<file path="config.mk">
export PLATFORM = ihp-sg13g2
export DESIGN_NAME = jtag_master
export DESIGN_NICKNAME = d
export VERILOG_FILES = /design/src/rtl/jtag_master.sv
export SDC_FILE = /design/constraint.sdc
export NUM_CORES = 1
export LEC_CHECK = 0
export BUFFER_PORTS_ARGS = -buffer_cell sg13g2_buf_2
export CORE_MARGIN = 24
export CORE_UTILIZATION = 49
export CTS_BUF_LIST = sg13g2_buf_8 sg13g2_buf_16
export DETAILED_ROUTE_END_ITERATION = 10
export PLACE_DENSITY_LB_ADDON = 0.1
export REMOVE_ABC_BUFFERS = 1
export SLEW_MARGIN = 5
export SYNTH_ARGS = -nofsm -noshare
export SYNTH_HDL_FRONTEND = slang
export SYNTH_SLANG_ARGS = --single-unit
</file>
<file path="constraint.sdc">
create_clock -name clk -period 1.35 [get_ports clk]
set_clock_uncertainty 0.15 [all_clocks]
set_input_delay 0.135 -clock clk [delete_from_list [all_inputs] [get_ports clk]]
set_output_delay 0.135 -clock clk [all_outputs]
set_load 0.1 [all_outputs]
</file>
<file path="src/rtl/jtag_master.sv">
// JTAG scan master: TAP reset, IR scan and DR scan over TCK/TMS/TDI/TDO.
// Define JTAG_MASTER_TDO_CAPTURE_EN to capture TDO into rsp_data.
module jtag_master #(
    parameter int DATA_W = 32
) (
    input  logic              clk,
    input  logic              rst_n,
    input  logic              cmd_valid,
    output logic              cmd_ready,
    input  logic [1:0]        cmd_type,
    input  logic [5:0]        cmd_len,
    input  logic [DATA_W-1:0] cmd_data,
    output logic              rsp_valid,
    input  logic              rsp_ready,
    output logic [DATA_W-1:0] rsp_data,
    output logic              rsp_err,
    output logic              tck,
    output logic              tms,
    output logic              tdi,
    input  logic              tdo
);

    typedef enum logic [2:0] {
        INIT_RST, IDLE, PRE, SHIFT, POST, RSP
    } state_t;

    localparam logic [5:0] MAXN = 6'(DATA_W);

    state_t            state_q, state_d, after;
    logic              ph_q, ph_d;
    logic [5:0]        cnt_q, cnt_d;
    logic [5:0]        n_q, n_d;
    logic [5:0]        span;
    logic [1:0]        typ_q, typ_d;
    logic [DATA_W-1:0] sh_q, sh_d;
    logic              err_q, err_d;
    logic              last, active, bad;

    always_ff @(posedge clk or negedge rst_n) begin
        if (!rst_n) begin
            state_q <= INIT_RST;
            ph_q    <= 1'b0;
            cnt_q   <= '0;
            n_q     <= '0;
            typ_q   <= '0;
            sh_q    <= '0;
            err_q   <= 1'b0;
        end else begin
            state_q <= state_d;
            ph_q    <= ph_d;
            cnt_q   <= cnt_d;
            n_q     <= n_d;
            typ_q   <= typ_d;
            sh_q    <= sh_d;
            err_q   <= err_d;
        end
    end

    always_comb begin
        state_d   = state_q;
        ph_d      = ph_q;
        cnt_d     = cnt_q;
        n_d       = n_q;
        typ_d     = typ_q;
        sh_d      = sh_q;
        err_d     = err_q;
        cmd_ready = 1'b0;
        rsp_valid = 1'b0;
        tms       = 1'b0;
        span      = 6'd1;
        after     = IDLE;
        active    = 1'b0;
        bad       = 1'b0;

        // TMS path length and successor state of each TCK-driven state
        unique case (state_q)
            INIT_RST: begin
                span  = 6'd6;
                after = IDLE;
            end
            PRE: begin
                span  = (typ_q == 2'd0) ? 6'd6 :
                        (typ_q == 2'd1) ? 6'd4 : 6'd3;
                after = (typ_q == 2'd0) ? RSP : SHIFT;
            end
            SHIFT: begin
                span  = n_q;
                after = POST;
            end
            POST: begin
                span  = 6'd2;
                after = RSP;
            end
            default: ;
        endcase

        last = (cnt_q == span - 6'd1);

        unique case (state_q)
            INIT_RST: begin
                active = 1'b1;
                tms    = (cnt_q < 6'd5);
            end
            PRE: begin
                active = 1'b1;
                unique case (typ_q)
                    2'd0:    tms = (cnt_q < 6'd5);
                    2'd1:    tms = (cnt_q < 6'd2);
                    default: tms = (cnt_q == 6'd0);
                endcase
            end
            SHIFT: begin
                active = 1'b1;
                tms    = last;
            end
            POST: begin
                active = 1'b1;
                tms    = (cnt_q == 6'd0);
            end
            IDLE: begin
                cmd_ready = 1'b1;
                if (cmd_valid) begin
                    bad     = (cmd_type == 2'd3) ||
                              (cmd_type != 2'd0 && cmd_len == 6'd0);
                    typ_d   = cmd_type;
                    n_d     = (cmd_len > MAXN) ? MAXN : cmd_len;
                    sh_d    = cmd_data;
                    err_d   = bad;
                    cnt_d   = '0;
                    ph_d    = 1'b0;
                    state_d = bad ? RSP : PRE;
                end
            end
            RSP: begin
                rsp_valid = 1'b1;
                if (rsp_ready) state_d = IDLE;
            end
            default: ;
        endcase

        if (active) begin
            if (!ph_q) begin
                ph_d = 1'b1;
            end else begin
                ph_d = 1'b0;
                if (state_q == SHIFT) sh_d = sh_q >> 1;
                if (last) begin
                    cnt_d   = '0;
                    state_d = after;
                end else begin
                    cnt_d = cnt_q + 6'd1;
                end
            end
        end

        tck = active && ph_q;
        tdi = (state_q == SHIFT) && sh_q[0];
    end

    assign rsp_err = err_q;

`ifdef JTAG_MASTER_TDO_CAPTURE_EN
    logic [DATA_W-1:0] cap_q;

    // TDO is taken on the edge that raises TCK, i.e. end of the low phase
    always_ff @(posedge clk or negedge rst_n) begin
        if (!rst_n)
            cap_q <= '0;
        else if (state_q == IDLE && cmd_valid)
            cap_q <= '0;
        else if (state_q == SHIFT && !ph_q)
            cap_q <= cap_q | (DATA_W'(tdo) << cnt_q);
    end

    assign rsp_data = cap_q;
`else
    logic unused_tdo;
    assign unused_tdo = tdo;
    assign rsp_data   = '0;
`endif

endmodule
</file>
==> impl_metrics.json, run 1 <==
{
  "yosysTopAreaCell": "dfrbpq_1",
  "layout_commonest_cell": "buf_1",
  "route.detailed.drc": 0,
  "antenna_found_initial": 0,
  "cp_data_required_time_ns": 1.07,
  "grt_pass1_wl_um": 19100,
  "worstPathArrival_ns": 1.50,
  "slew_headroom_pct": 89.8,
  "grt_util_all_layers_pct": 7.12,
  "critPathCaptureType": "output pin",
  "area_growth_pct": 38.8,
  "violations": "negative setup slack",
  "synth-seq-cells": 51,
  "yosys-top-cells-area": "dfrbpq_1 47%, o21ai_1 10%, a22oi_1 8.5%, buf_1 6.1%, inv_1 4.2%",
  "power.density_mw_per_mm2": 1030,
  "fmax_ghz": 0.561,
  "path_max_fanout": 5,
  "num_io_pins": 83,
  "vias": 3072,
  "layout_common_cells": "84 x buf_1, 64 x buf_2, 61 x o21ai_1",
  "hpwl_um": 9390,
  "synth_area_mm2": 0.00534,
  "avgSynthCellArea_um2": 14.5,
  "numCtsBuffers": 9,
  "status": "complete, but fails checks",
  "num_tap_cells": 0,
  "holdWs_ns": 0.0185,
  "ctsLongestPathBuffers": 2,
  "cts_tree": "built",
  "drv_fanout": 0,
  "wl_metal3_um": 4900,
  "dieArea_mm2": 0.0232,
  "cts_sinks": 51,
  "layout-drive-gt1-share_pct": 22.5,
  "worst_slack_ns": -0.433,
  "drtPass1Iterations": 4,
  "wire_per_inst_um": 22.9,
  "vdd.ir_drop.worst_uv": 11600,
  "nets": 584,
  "cap_violations": 0,
  "seqCellArea_mm2": 0.00251,
  "min_path_type": "input port to flip-flop",
  "p_total_mw": 7.65,
  "synth_top_area_share_pct": 46.8,
  "start_util_pct": 52.2,
  "fin_util_pct": 72.4,
  "synthCells": 369,
  "ant_nets": 0,
  "port_buffers": 49,
  "htree_levels": 3,
  "first_iter_violations": 168,
  "placementRows": 26,
  "die-width_um": 152,
  "ys_types": 30,
  "cts_root_buf": "buf_8",
  "p_leak_nw": 238,
  "grt_max_degree": 9,
  "vias_per_cell": 5.67,
  "routabilityCongestion": 0.528,
  "crit_type": "flip-flop to output pin",
  "ys_warn_count": 1,
  "clkLatencyLatePin_ns": 0.18,
  "core_mm2": 0.0102,
  "wl_metal4_um": 597,
  "fin_crit_sh_pct": 132,
  "grt_pass1_vias": 3023,
  "slew_viol_final": 0,
  "diodes": 0,
  "cp-start-kind": "flip-flop",
  "multi_input_area_mm2": 0.00226,
  "path_clk_slew_ns": 0.03,
  "rsz0062_at_grt": "true",
  "timing.final.crit_period_ns": 1.78,
  "setup-violations-final": 15,
  "fillerInstances": 464,
  "worst_pin_slew_ns": 0.255,
  "ys_seq_area_share_pct": 46.8,
  "die_h_um": 152,
  "wl_um": 12400,
  "wl_metal2_um": 6920,
  "finalHoldViolCount": 0,
  "globalRouteOverflowTotal": 0
}
[metal layers]
| layer | part of all wire [%] | up-vias | track usage (%) |
|---|---|---|---|
| Metal3 | 39 | 110 | 10.0 |
| Metal5 | 0.016 | - | 0 |
| Metal2 | 56 | 1371 | 19.2 |
| Metal1 | - | 1589 | - |
| Metal4 | 4.8 | 2 | 0.347 |
[critical path, stage by stage (launching register included)]
cell,delay (ns)
dfrbpq_2,0.20
buf_2,0.09
nor2_2,0.10
a221oi_1,0.12
buf_2,0.11
or3_1,0.16
nand2_1,0.05
a22oi_1,0.09
or3_1,0.16
o21ai_1,0.10
buf_16,0.15
[final timing paths]
kind | from | to | slack [ns] | depth (start not counted)
setup / recovery | state_q[2] | tms | -0.43 | 10
hold / removal | cmd_data[19] | sh_q[19] | 0.02 | 3
setup reg to reg | state_q[1] | cnt_q[1] | -0.34 | 10
hold reg to reg | sh_q[31] | sh_q[31] | 0.14 | 2
max in group asynchronous | rst_n | sh_q[21] | 0.59 | 3
min in group asynchronous | rst_n | state_q[1] | 0.04 | 1
[cell families (layout without fill, tap and decap cells)]
logic type             after synthesis  count (layout)  share of synthesized area [%]
XOR/XNOR                             3               3                          0.816
buffers and inverters               93             235                           12.0
AO/OA/AOI/OAI                      116             116                           21.8
other                                1              32                          0.136
flip-flops                          51              51                           46.8
AND/OR/NAND/NOR                     98              98                           16.1
multiplexers                         7               7                           2.38
[state kept, by name, summed over array words and instances, names as in the netlist]
| signal | flops |
|---|---|
| state_q | 3 |
| n_q | 6 |
| ph_q | 1 |
| sh_q | 32 |
| rsp_err | 1 |
| cnt_q | 6 |
| typ_q | 2 |
[report_power, final]
group,internal (mW),switching (mW)
logic,1.70,1.80
clock network,0.502,0.371
registers,2.99,0.292
[cell usage after synthesis]
cell and n:
inv_1 41, a22oi_1 42, a21o_1 5, nor3_1 5
nor2_2 2, buf_1 45, nand2b_1 8, and2_1 10
a221oi_1 3, and3_1 4, a21oi_1 5, xnor2_1 3
buf_2 4, nand3_1 3, or2_1 3, nand2_1 21
o21ai_1 61, and2_2 1, nor4_1 3, tielo 1
mux2_1 7, nand3b_1 2, or3_1 3, buf_4 2
nand4_1 1, buf_8 1, nor2b_1 5, dfrbpq_1 51
or4_1 2, nor2_1 25
[final cells by class]
class                           instances  area share [%]
Multi-Input combinational cell        224            30.5
Tie cell                               32            3.13
Inverter                               41            3.11
Clock inverter                          5           0.367
Sequential cell                        51            33.8
Clock buffer                            9            2.86
Timing Repair Buffer                  180            26.2
[what timing repair did]
item,4_1_cts,5_1_grt
setup buffers,12,11
endpoints found under the hold margin,6,0
pin swaps,20,14
resized for setup,32,20
endpoints found under the setup margin,47,49
hold buffers,6,0
[metrics by stage]
| stage | instances | TNS, ns | setup slack [ns] | cell area (um^2) |
|---|---|---|---|---|
| after floorplan | 348 | -50.37 | -1.14 | 5150 |
| after global placement | 504 | -4.29 | -0.244 | 6650 |
| after detailed placement | 504 | -5.30 | -0.269 | 6650 |
| after CTS | 533 | -2.53 | -0.398 | 7220 |
| after global routing | 542 | -5.71 | -0.535 | 7410 |
| final | 542 | -3.35 | -0.433 | 7410 |
Power figures use the tool's default switching activity.
==> run 2: changes to the inputs <==
--- a/config.mk
+++ b/config.mk
@@ -7,7 +7,7 @@
 export LEC_CHECK = 0
 export BUFFER_PORTS_ARGS = -buffer_cell sg13g2_buf_2
 export CORE_MARGIN = 24
-export CORE_UTILIZATION = 49
+export CORE_UTILIZATION = 58
 export CTS_BUF_LIST = sg13g2_buf_8 sg13g2_buf_16
 export DETAILED_ROUTE_END_ITERATION = 10
 export PLACE_DENSITY_LB_ADDON = 0.1
==> constraint.sdc (replaced) <==
create_clock -name clk -period 2.2 [get_ports clk]
set_clock_uncertainty 0.15 [all_clocks]
set_input_delay 0.22 -clock clk [delete_from_list [all_inputs] [get_ports clk]]
set_output_delay 0.22 -clock clk [all_outputs]
set_load 0.1 [all_outputs]
==> run 2 against run 1 <==
- the run now ends clean
- clock power fell by 39%
- count of clock-buffer cells in the layout did not move
- sequential share of layout area increased by 7.0 points
- sequential cell count stayed put
- register-to-register slack gained 0.69 ns
- critical path depth down 1
- non-clock buffer count down 94
- critical endpoint unchanged
- total power fell by 49%
==> impl_metrics.json, run 2 (synthesis gave the netlist of run 1 again) <==
{
  "grt_pass1_vias": 2627,
  "slew_viol_final": 0,
  "cap_violations": 0,
  "nets": 490,
  "worstHoldStart": "cmd_data[31]",
  "clkLatencyLatePin_ns": 0.17,
  "num_tap_cells": 0,
  "whs_path_depth": 3,
  "antenna_found_initial": 0,
  "status": "finished, final reports clean",
  "setup-violations-final": 0,
  "path_max_fanout": 7,
  "grt_pass1_wl_um": 16300,
  "cp_data_required_time_ns": 1.83,
  "layout-drive-gt1-share_pct": 14.1,
  "layout_commonest_cell": "o21ai_1",
  "route.detailed.drc": 0,
  "globalRouteOverflowTotal": 0,
  "power.density_mw_per_mm2": 642,
  "wl_um": 10400,
  "htree_levels": 3,
  "core_mm2": 0.00867,
  "worstPathArrival_ns": 1.66,
  "vias_per_cell": 5.74,
  "critPathCaptureType": "output pin",
  "path_clk_slew_ns": 0.03,
  "diodes": 0,
  "cp-start-kind": "flip-flop",
  "crit_type": "flip-flop to output pin",
  "grt_max_degree": 9,
  "placed_area_mm2": 0.00584,
  "start_util_pct": 61.6,
  "fin_area_mm2": 0.00612,
  "tns_ns": 0,
  "routabilityCongestion": 0.546,
  "first_iter_violations": 178,
  "r2r_setup_slack_ns": 0.35,
  "layout_common_cells": "61 x o21ai_1, 51 x dfrbpq_1, 50 x buf_2",
  "finalHoldViolCount": 0,
  "placementRows": 24,
  "cts_root_buf": "buf_8",
  "largest_registers": "sh_q x32, cnt_q x6, n_q x6",
  "worst_pin_slew_ns": 0.244,
  "top_register": "sh_q",
  "ctsLongestPathBuffers": 2,
  "worst_slack_ns": 0.173,
  "dieArea_mm2": 0.0207,
  "rsz0062_at_grt": "false",
  "fmax_ghz": 0.493,
  "port_buffers": 49,
  "area_growth_pct": 14.6,
  "cts_tree": "built",
  "fin_crit_sh_pct": 92.1,
  "whs_endpoint": "sh_q[31]",
  "drtPass1Iterations": 4,
  "p_leak_nw": 192,
  "numCtsBuffers": 9,
  "num_io_pins": 83,
  "hold_buffers": 0,
  "rr_startpoint": "state_q[2]",
  "dp_slack_ns": 0.270,
  "ant_nets": 0,
  "die-width_um": 144,
  "vdd.ir_drop.worst_uv": 4460,
  "vias": 2570,
  "min_path_type": "input port to flip-flop",
  "slew_headroom_pct": 90.2,
  "die_h_um": 144,
  "largest_register_ffs": 32,
  "grt_util_all_layers_pct": 7.06,
  "wire_per_inst_um": 23.2,
  "r2r_end": "state_q[2]",
  "holdWs_ns": 0.0675,
  "cts_sinks": 51,
  "rr_worst_depth": 10,
  "hpwl_um": 8370,
  "p_total_mw": 3.93,
  "drv_fanout": 0,
  "timing.final.crit_period_ns": 2.03
}
run 2: cell type report:
| type | count | area, um^2 |
|---|---|---|
| clock buffer | 9 | 212 |
| clock inverter | 5 | 27.2 |
| fill | 423 | 2550 |
| inverter | 41 | 223 |
| multi-input combinational | 224 | 2200 |
| sequential | 51 | 2500 |
| tie | 32 | 232 |
| timing repair buffer | 86 | 731 |
run 2: what timing repair did:
| action | CTS | global route |
|---|---|---|
| setup endpoints to repair | 0 | 1 |
| setup buffers | 0 | 3 |
| gates resized for setup | 0 | 2 |
run 2: through the flow:
stage,std cells,utilization (%)
global route,448,70.6
floorplan,348,-
finish,448,70.6
detailed placement,431,67.4
CTS,445,70.2
global placement,431,67.4
run 2: worst max-delay path by stage:
stage,startpoint,to,slack (ns),cells past startpoint
5_1_grt,state_q[2],tms,0.009,9
4_1_cts,state_q[2],tms,0.07,9
3_5_place_dp,state_q[2],tms,0.27,9
6_report,state_q[2],tms,0.17,9
2_1_floorplan,state_q[0],sh_q[0],-0.29,5
3_3_place_gp,state_q[2],tms,0.31,9
run 2: per-layer routing:
layer / track usage, % / vias to the layer above / routed length, um
Metal2: 18.6 / 1127 / 5650
Metal3: 10.6 / 48 / 4480
Metal5: 0 / - / 0
Metal4: 0 / 0 / 251
Metal1: - / 1395 / -
run 2: critical path: stages (launching register included):
cell and delay, ns:
dfrbpq_1 0.22, buf_1 0.17, nor2_1 0.09, a221oi_1 0.23, nor4_1 0.11, mux2_1 0.14
a22oi_1 0.18, or3_1 0.15, o21ai_1 0.08, buf_8 0.13
run 2: where the power goes:
group	total (mW)	internal, mW	switching [mW]
clock	0.532	0.308	0.224
combinational	1.38	0.510	0.873
sequential	2.02	1.83	0.188
==> run 3: changes to the inputs <==
--- a/config.mk
+++ b/config.mk
@@ -10,6 +10,7 @@
 export CORE_UTILIZATION = 58
 export CTS_BUF_LIST = sg13g2_buf_8 sg13g2_buf_16
 export DETAILED_ROUTE_END_ITERATION = 10
+export HOLD_SLACK_MARGIN = 0.15
 export PLACE_DENSITY_LB_ADDON = 0.1
 export REMOVE_ABC_BUFFERS = 1
 export SLEW_MARGIN = 5
==> run 3 against run 2 <==
- combinational power up 6%
- register-to-register slack lost 0.18 ns
- first-iteration DRC count up 48%
- setup slack worse by 0.0076 ns
- sequential share of layout area is 4.4 points lower
- maximum frequency decreased by 0.37%
- global-route usage increased by 1.0 points
- final cell count up 10%
- largest cell class unchanged
- largest power group unchanged
- die area is the same
==> impl_metrics.json, run 3 (synthesis gave the netlist of run 1 again) <==
{
  "largest_registers": "sh_q x32, cnt_q x6, n_q x6",
  "layout-drive-gt1-share_pct": 13.0,
  "htree_levels": 3,
  "p_total_mw": 4.01,
  "placed_area_mm2": 0.00584,
  "crit_type": "flip-flop to flip-flop",
  "globalRouteOverflowTotal": 0,
  "cp-start-kind": "flip-flop",
  "finalHoldViolCount": 0,
  "power.density_mw_per_mm2": 585,
  "grt_util_all_layers_pct": 8.11,
  "vdd.ir_drop.worst_uv": 6030,
  "cts_sinks": 51,
  "rr_worst_depth": 9,
  "path_max_fanout": 8,
  "timing.final.crit_period_ns": 2.03,
  "cap_violations": 0,
  "grt_pass1_wl_um": 18600,
  "dp_slack_ns": 0.270,
  "drtPass1Iterations": 4,
  "worst_pin_slew_ns": 0.242,
  "wl_um": 11800,
  "slew_headroom_pct": 90.4,
  "setup-violations-final": 0,
  "nets": 535,
  "tns_ns": 0,
  "critPathCaptureType": "flip-flop",
  "route.detailed.drc": 0,
  "fin_area_mm2": 0.00686,
  "whs_path_depth": 2,
  "path_clk_slew_ns": 0.03,
  "hpwl_um": 8370,
  "wire_per_inst_um": 24.0,
  "cp_common_cell": "buf_1",
  "cts_tree": "built",
  "wl_metal3_um": 4810,
  "cp_top_family": "buffers and inverters",
  "core_mm2": 0.00867,
  "power_frac_comb_pct": 36.3,
  "slew_viol_final": 0,
  "area_growth_pct": 28.4,
  "largest_register_ffs": 32,
  "min_path_type": "flip-flop to flip-flop",
  "vias_per_cell": 5.88,
  "grt_pass1_vias": 2869,
  "r2r_end": "n_q[3]",
  "cpMaxStageDelayCell": "dlygate4sd3_1",
  "drv_fanout": 0,
  "die_h_um": 144,
  "worstHoldStart": "sh_q[11]",
  "cp_data_required_time_ns": 2.09,
  "placementRows": 24,
  "crit_buf_inv": 4,
  "layout_commonest_cell": "o21ai_1",
  "layout_common_cells": "61 x o21ai_1, 51 x dfrbpq_1, 51 x buf_2",
  "grt_max_degree": 9,
  "port_buffers": 49,
  "numCtsBuffers": 9,
  "status": "finished, final reports clean",
  "fmax_ghz": 0.491,
  "ant_nets": 0,
  "p_leak_nw": 171,
  "p_int_mw": 2.69,
  "r2r_setup_slack_ns": 0.17,
  "top_register": "sh_q",
  "worst_slack_ns": 0.165,
  "wl_metal4_um": 557,
  "first_iter_violations": 264,
  "start_util_pct": 61.6,
  "wl_metal2_um": 6470,
  "slowest_delay_ns": 0.39,
  "clockPowerShare_pct": 13.3,
  "clkLatencyLatePin_ns": 0.17,
  "path_cells": "buf_1 -> nand2_1 -> nor2_1 -> and2_1 -> buf_1 -> buf_2 -> nand3b_1 -> dlygate4sd3_1 -> o21ai_1",
  "vias": 2900,
  "whs_endpoint": "sh_q[11]",
  "die-width_um": 144,
  "pwr-share-seq_pct": 50.4,
  "power.share.switching_pct": 33.0,
  "antenna_found_initial": 0,
  "worstPathArrival_ns": 1.93,
  "rsz0062_at_grt": "false",
  "cts_root_buf": "buf_8",
  "ctsLongestPathBuffers": 2,
  "rr_startpoint": "state_q[0]",
  "fin_util_pct": 79.1,
  "num_io_pins": 83,
  "routabilityCongestion": 0.546,
  "diodes": 0,
  "fillerInstances": 330,
  "switchingPower_mw": 1.32,
  "dieArea_mm2": 0.0207,
  "num_tap_cells": 0,
  "fin_crit_sh_pct": 92.5
}
[run 3: cell count changes in the layout (fill, tap and decap cells not counted), sizes merged]
| cell | change |
|---|---|
| dlygate4sd3 | +45 |
[run 3: final cells by class]
class                   instances  area [um^2]  share of cell area, %
multi-input cells             224         2200                   32.0
clock inverters                 5         27.2                  0.397
flip-flops and latches         51         2500                   36.4
clock buffers                   9          212                   3.10
repair buffers                131         1470                   21.4
tie cells                      32          232                   3.39
inverters                      41          223                   3.25
[run 3: power groups by stage]
stage                     logic [mW]  clock network, mW  registers (mW)
after CTS                       1.38              0.543            2.02
after detailed placement        1.32                  0            2.02
after floorplan                0.978                  0            2.02
after global placement          1.29                  0            2.02
final                           1.46              0.533            2.02
after global routing            1.62              0.577            2.06
[run 3: through the flow]
step | hold WS, ns | cells
finish | 0.150 | 493
global route | 0.161 | 493
CTS | 0.153 | 490
detailed placement | 0.143 | 431
global placement | 0.140 | 431
floorplan | 0.118 | 348
[run 3: how the worst max path moves through the flow]
stage	to	cells past startpoint	slack, ns	startpoint
finish	n_q[3]	9	0.17	state_q[0]
global route	tms	9	0.01	state_q[2]
detailed placement	tms	9	0.27	state_q[2]
CTS	tms	9	0.07	state_q[2]
global placement	tms	9	0.31	state_q[2]
floorplan	sh_q[0]	5	-0.29	state_q[0]
[run 3: routing by layer]
metal   up-vias  share of wire (%)  track usage (%)
Metal1     1487                  -                -
Metal2     1299                 55             22.3
Metal3      114                 41             11.4
Metal4        0                4.7            0.137
Metal5        -                  0                0
[run 3: repair_timing]
item	4_1_cts	5_1_grt
hold buffers	45	0
endpoints found under the setup margin	0	2
resized for setup	0	3
endpoints found under the hold margin	43	0
setup buffers	0	3
[run 3: worst reg2reg max path, delay by kind of cell (launching register included)]
family | cells | stage delay, ns
and+or+nand+nor | 4 | 0.51
DFF | 1 | 0.28
AOI/OAI and AO/OA | 1 | 0.04
buffers and inverters | 4 | 0.92
